[src/rtl/serial_tx_scheduler.sv]
// Shares one serial transmitter between the processor PIO (req0) and the echo path (req1).
// Define SERIAL_TX_SCHED_ECHO_EN to arbitrate requester 1; otherwise only requester 0 is served.
module serial_tx_scheduler #(
  parameter int DATA_W    = 10,
  parameter int TIMEOUT   = 4096,
  parameter int TIMEOUT_W = 12
) (
  input  logic              clk,
  input  logic              reset,
  input  logic              req0_valid,
  input  logic [DATA_W-1:0] req0_data,
  output logic              req0_ready,
  input  logic              req1_valid,
  input  logic [DATA_W-1:0] req1_data,
  output logic              req1_ready,
  output logic              tx_enable,
  output logic [DATA_W-1:0] tx_data,
  input  logic              tx_load,
  input  logic              tx_sent,
  output logic              grant_id,
  output logic              busy,
  output logic              timeout_err,
  output logic [15:0]       char_count
);

  typedef enum logic [1:0] {
    IDLE,
    LOAD,
    WAIT_SENT
  } state_t;

  state_t                state;
  state_t                state_next;
  logic [DATA_W-1:0]     hold;
  logic [TIMEOUT_W-1:0]  tmo_count;
  logic                  grant;
  logic                  grant_valid;
  logic                  transfer;
  logic                  at_limit;
  logic                  complete;
  logic                  abort;

`ifdef SERIAL_TX_SCHED_ECHO_EN
  logic rr;

  // Contention resolved by the round-robin pointer; a lone requester always wins.
  always_comb begin
    grant = 1'b0;
    if (req0_valid && req1_valid) begin
      grant = rr;
    end else if (req1_valid) begin
      grant = 1'b1;
    end
  end

  assign grant_valid = req0_valid | req1_valid;

  always_ff @(posedge clk) begin
    if (reset) begin
      rr       <= 1'b0;
      grant_id <= 1'b0;
    end else begin
      if (transfer) begin
        grant_id <= grant;
      end
      if (complete || abort) begin
        rr <= ~grant_id;
      end
    end
  end
`else
  logic unused_req1;

  assign grant       = 1'b0;
  assign grant_valid = req0_valid;
  assign grant_id    = 1'b0;
  assign unused_req1 = req1_valid;
`endif

  assign req0_ready = (state == IDLE) && grant_valid && !grant;
  assign req1_ready = (state == IDLE) && grant_valid && grant;
  assign transfer   = req0_ready | req1_ready;
  assign at_limit   = (tmo_count == TIMEOUT_W'(TIMEOUT - 1));

  // A completion or load event in the final counted cycle takes priority over the abort.
  always_comb begin
    state_next = state;
    complete   = 1'b0;
    abort      = 1'b0;
    unique case (state)
      IDLE: begin
        if (transfer) begin
          state_next = LOAD;
        end
      end
      LOAD: begin
        if (tx_load && tx_sent) begin
          state_next = IDLE;
          complete   = 1'b1;
        end else if (tx_load) begin
          state_next = WAIT_SENT;
        end else if (at_limit) begin
          state_next = IDLE;
          abort      = 1'b1;
        end
      end
      WAIT_SENT: begin
        if (tx_sent) begin
          state_next = IDLE;
          complete   = 1'b1;
        end else if (at_limit) begin
          state_next = IDLE;
          abort      = 1'b1;
        end
      end
      default: begin
        state_next = IDLE;
      end
    endcase
  end

  always_ff @(posedge clk) begin
    if (reset) begin
      state       <= IDLE;
      hold        <= '0;
      tmo_count   <= '0;
      timeout_err <= 1'b0;
      char_count  <= '0;
    end else begin
      state       <= state_next;
      timeout_err <= abort;
      if (transfer) begin
        hold <= grant ? req1_data : req0_data;
      end
      // Counter restarts on every state change so each phase gets its own budget.
      if ((state_next != state) || (state == IDLE)) begin
        tmo_count <= '0;
      end else begin
        tmo_count <= tmo_count + 1'b1;
      end
      if (complete) begin
        char_count <= char_count + 16'd1;
      end
    end
  end

  assign tx_enable = (state == LOAD);
  assign busy      = (state != IDLE);
  assign tx_data   = hold;

endmodule

[config.mk]
export PLATFORM = ihp-sg13g2
export DESIGN_NAME = serial_tx_scheduler
export DESIGN_NICKNAME = d
export VERILOG_FILES = /design/src/rtl/serial_tx_scheduler.sv
export SDC_FILE = /design/constraint.sdc
export NUM_CORES = 1
export LEC_CHECK = 0
export BUFFER_PORTS_ARGS = -buffer_cell sg13g2_buf_2
export CORE_MARGIN = 20
export CORE_UTILIZATION = 25
export DETAILED_ROUTE_END_ITERATION = 16
export GPL_ROUTABILITY_DRIVEN = 0
export PLACE_DENSITY = 0.54
export SLEW_MARGIN = 40
export SYNTH_ARGS = -nofsm -noshare
export SYNTH_HDL_FRONTEND = slang
export SYNTH_SLANG_ARGS = --single-unit
[constraint.sdc]
create_clock -name clk -period 1.6 [get_ports clk]
set_input_delay 0.16 -clock clk [delete_from_list [all_inputs] [get_ports clk]]
set_output_delay 0.16 -clock clk [all_outputs]
set_load 0.05 [all_outputs]
* Word level (Yosys, flattened, before mapping) *
Cells that the tools add are included.

storage, ports and cells
  output and inout bits = 32
  word-level logic and storage cells = 31
  input port bits = 26
  flip-flop bits (word level) = 41

operators by class
  equal/unequal tests = 4
  reduce and logical (&&, ||, !) cells = 6
  add/subtract/negate cells = 2
  mux-type cells = 14

operators by type and width
  cell                                                                    number
  16-bit by 1-bit adder with 16-bit output (second input constant)        1
  12-bit by 1-bit adder with 12-bit output (second input constant)        1
  12-bit equality test (second input constant)                            1
  2-bit two-way mux                                                       5
  1-bit two-way mux                                                       6
  2-bit one-hot mux with 3 select lines                                   1
  1-bit one-hot mux with 2 select lines                                   2
  2-bit by 1-bit equality test with 1-bit output (second input constant)  1
  2-bit equality test (second input constant)                             1
  1-bit logical AND                                                       2
  2-bit logical NOT                                                       1
  2-bit != test                                                           1
  2-bit nonzero test                                                      1
  2-bit OR reduction                                                      1
  1-bit logical OR                                                        1

* Depth between registers and ports, before layout *
  depth in word-level cells = 8
  depth in mapped cells = 6
  gate-level depth less buffers = 5

* Worst setup path after synthesis *
OpenSTA, ideal clock, no wires.

  path kind = register -> register
  from = register state[0]
  to = register char_count[13]
  stages on the path, launching flop included = 6
  buffers on the path = 1
  data required time = 1.478 ns
  setup slack = 0.372 ns
  arrival time = 1.106 ns
  clock period less this slack = 1.228 ns
  library setup time = 0.122 ns
  cell sequence = dfrbpq_1 > nor2b_2 > a22oi_1 > buf_4 > nor4_2 > mux2_1

between the ends
  word-level cells in the longest chain between the ends = 2
  elaborated cells on any way between the ends = 3
  classes of those cells = eq/ne: 2; mux: 1

ends and longest elaborated chain
  what                                            RTL line  source
  from (decl)                                     32        state_t state;
  from (signal assigned)                          130       state <= state_next;
  2-bit by 1-bit equality test with 1-bit output  n/a
  via tx_enable                                   16        output logic tx_enable,
  1-bit one-hot mux with 2 select lines           90        unique case (state)
  to (signal assigned)                            142       char_count <= char_count + 16'd1;
  to (decl)                                       23        output logic [15:0] char_count

The timed path passes the listed nets, and every way through them passes these cells.
A chain may end at the register's enable or synchronous reset.

* Worst setup path in the final report *
  from = register state[0]
  to = output req0_ready

between the ends
  word-level cells in the longest chain between the ends = 2

ends and longest elaborated chain
  what               RTL line  source
  2-bit logical NOT  80        assign req0_ready = (state == IDLE) && grant_valid && !grant;
  1-bit logical AND  n/a
  to (decl)          12        output logic req0_ready,

Every way passes these cells.

==> flow_summary.json <==
{
  "ctsResizeCount": 0,
  "cts_sinks": 41,
  "power_leakage_uw": 0.621,
  "cp_max_fo": 7,
  "cts-htree-levels": 3,
  "powerDensity_nw_per_um2": 435,
  "cp_top_family": "buffers and inverters",
  "vias": 1615,
  "setup_viol": 0,
  "gr-total-overflow": 0,
  "setup_tns_ps": 0,
  "num-nets-final": 341,
  "hold_buffers": 0,
  "rsz0062_at_grt": "false",
  "whs_ps": 76.9,
  "critPathArrivalTime_ps": 1180,
  "ys_ff_latch": 41,
  "die_y_um": 163,
  "stdcell_area_um2": 4630,
  "ir_drop_mv": 4.32,
  "maxCapViolCount": 0,
  "clk_latency_ps": 230,
  "syn_to_final_growth_pct": 22.6,
  "n_fill_cell": 954,
  "max_stage_delay_ps": 200,
  "tightestPinTransition_ps": 280,
  "rows": 31,
  "min_path_type": "in2reg",
  "avgSynthCellArea_um2": 17.3,
  "fin_cells": 320,
  "antenna_cells": 0,
  "first_iter_violations": 45,
  "fp.dieArea_um2": 26500,
  "cts_buffer_depth": 2,
  "finalClockSkew_ps": 4.98,
  "clkTransAtPathRegs_ps": 40,
  "crit_chain": "nor2_1, nand2_1, inv_1, buf_1, buf_2",
  "placed_cell_area_um2": 4460,
  "maxSlewHeadroom": 0.888,
  "routedWlPerCell_um": 19.8,
  "grt_pass1_vias": 1705,
  "dp_hpwl_um": 4980,
  "path_class": "reg2out",
  "synth_top_area_share": 0.532,
  "dr.pass1.iters": 4,
  "wirelength_um": 6330,
  "via_per_inst": 5.05,
  "required_ps": 1440,
  "cts_tree": "done",
  "clock.fmax_mhz": 749,
  "drv_fanout": 0,
  "drc": 0,
  "report.final.slew_viol_count": 0,
  "synthDistinctLibCells": 30,
  "tapCellCount": 0,
  "post-route-min-period_ps": 1340,
  "place_inst": 304,
  "coreArea_um2": 14300,
  "synth.cell_area_um2": 3770,
  "yosys_most_used_dff": "dfrbpq_1",
  "crit_slowest_cell": "dfrbpq_1",
  "crit_buf_inv": 3,
  "grt_pass1_wl_um": 10200,
  "io_pins": 58,
  "utilization": 0.323,
  "outcome": "finished clean",
  "yosys-top-cells-count": "dfrbpq_1 (41), nand2_1 (30), a21oi_1 (18), nor2_1 (18), and2_1 (10)",
  "initial_core_util": 0.263,
  "cts_buffers": 9,
  "synth_area_leaders": "dfrbpq_1 (53%), nand2_1 (5.8%), a21oi_1 (4.3%)",
  "critical_path.endpoint_type": "output pin",
  "port_buffers": 44,
  "seq_area_frac_synth": 0.532,
  "ant_nets": 0,
  "grt_max_degree": 9,
  "netlist_instances": 218,
  "layout-drive-gt1-share": 0.191,
  "antenna_found_initial": 0,
  "die_w_um": 163,
  "post-route-period-util": 0.835,
  "hold_viol": 0,
  "yosysTopAreaCell": "dfrbpq_1",
  "yosysMostFrequentCell": "dfrbpq_1",
  "postCtsSetupRepairBufs": 0,
  "start_kind": "flip-flop",
  "track_usage": 0.0345,
  "yosysWarningCount": 1,
  "cts_root_buf": "buf_4"
}
==> cells by family (layout without fill, tap and decap cells) <==
kind of cell,count (synthesis),in the layout,share of synthesized area
AND/OR/NAND/NOR,105,105,0.264
flip-flops,41,41,0.532
AO/OA/AOI/OAI,29,29,0.0731
buffers and inverters,21,82,0.0413
XOR/XNOR,11,11,0.0423
multiplexers,9,9,0.0433
other,2,43,0.00385
==> worst reg2reg max path, delay by kind of cell, from the launching register on <==
kind | cells | stage delay (ps)
buf+inv | 1 | 170
flops | 1 | 220
mux | 1 | 170
simple gates | 3 | 520
==> sequential cells by signal (all words and copies together), names as in the netlist <==
name	cells
state	2
timeout_err	1
tmo_count	12
char_count	16
tx_data	10
==> cell usage in the layout (no fill, tap or decap) <==
| cell type | n |
|---|---|
| nand2_1 | 30 |
| nand2b_1 | 1 |
| tiehi | 41 |
| a22oi_1 | 2 |
| buf_4 | 9 |
| buf_2 | 44 |
| tielo | 2 |
| nor2_1 | 18 |
| nor2b_2 | 2 |
| buf_1 | 14 |
| nor4_2 | 2 |
| a221oi_1 | 1 |
| and4_1 | 4 |
| a21oi_1 | 18 |
| nor2b_1 | 9 |
| a21o_1 | 1 |
| xor2_1 | 3 |
| nor3_1 | 3 |
| and2_1 | 10 |
| xnor2_1 | 8 |
| mux2_1 | 9 |
| nand4_1 | 5 |
| nor4_1 | 1 |
| and3_1 | 3 |
| inv_1 | 15 |
| o21ai_1 | 7 |
| nand3_1 | 6 |
| or3_1 | 7 |
| dfrbpq_1 | 41 |
| nor3_2 | 4 |
==> final cells by class <==
| class | instances | area (um^2) | area share |
|---|---|---|---|
| multi-input cells | 154 | 1590 | 0.345 |
| inverters | 8 | 43.5 | 0.00941 |
| repair buffers | 58 | 501 | 0.108 |
| tie cells | 43 | 312 | 0.0674 |
| clock inverters | 7 | 38.1 | 0.00823 |
| flip-flops and latches | 41 | 2010 | 0.434 |
| clock buffers | 9 | 131 | 0.0282 |
==> path summary, 6_finish.rpt <==
path	cells past startpoint	slack, ps	to	start
hold / removal	2	80	state[1]	tx_sent
setup / recovery	5	260	req0_ready	state[0]
setup reg to reg	5	400	char_count[12]	char_count[1]
hold reg to reg	2	300	tx_data[2]	tx_data[2]
==> power by group <==
part	switching (uW)	internal [uW]
clock	244	220
combinational	97.7	39.1
sequential	7.87	1410
total	350	1670
==> per-stage QoR <==
step                worst slack [ps]  power [uW]
floorplan                        372        1530
global placement                 402        1570
detailed placement               396        1570
CTS                              219        2040
global route                     114        2100
finish                           264        2020
==> layer usage <==
| metal | vias up | global-route usage | wire length (um) |
|---|---|---|---|
| Metal5 | - | 0 | 0 |
| Metal4 | 0 | 0 | 41 |
| Metal2 | 683 | 0.0879 | 3570 |
| Metal3 | 7 | 0.0539 | 2720 |
| Metal1 | 925 | - | - |
(Power assumes the default switching activity.)
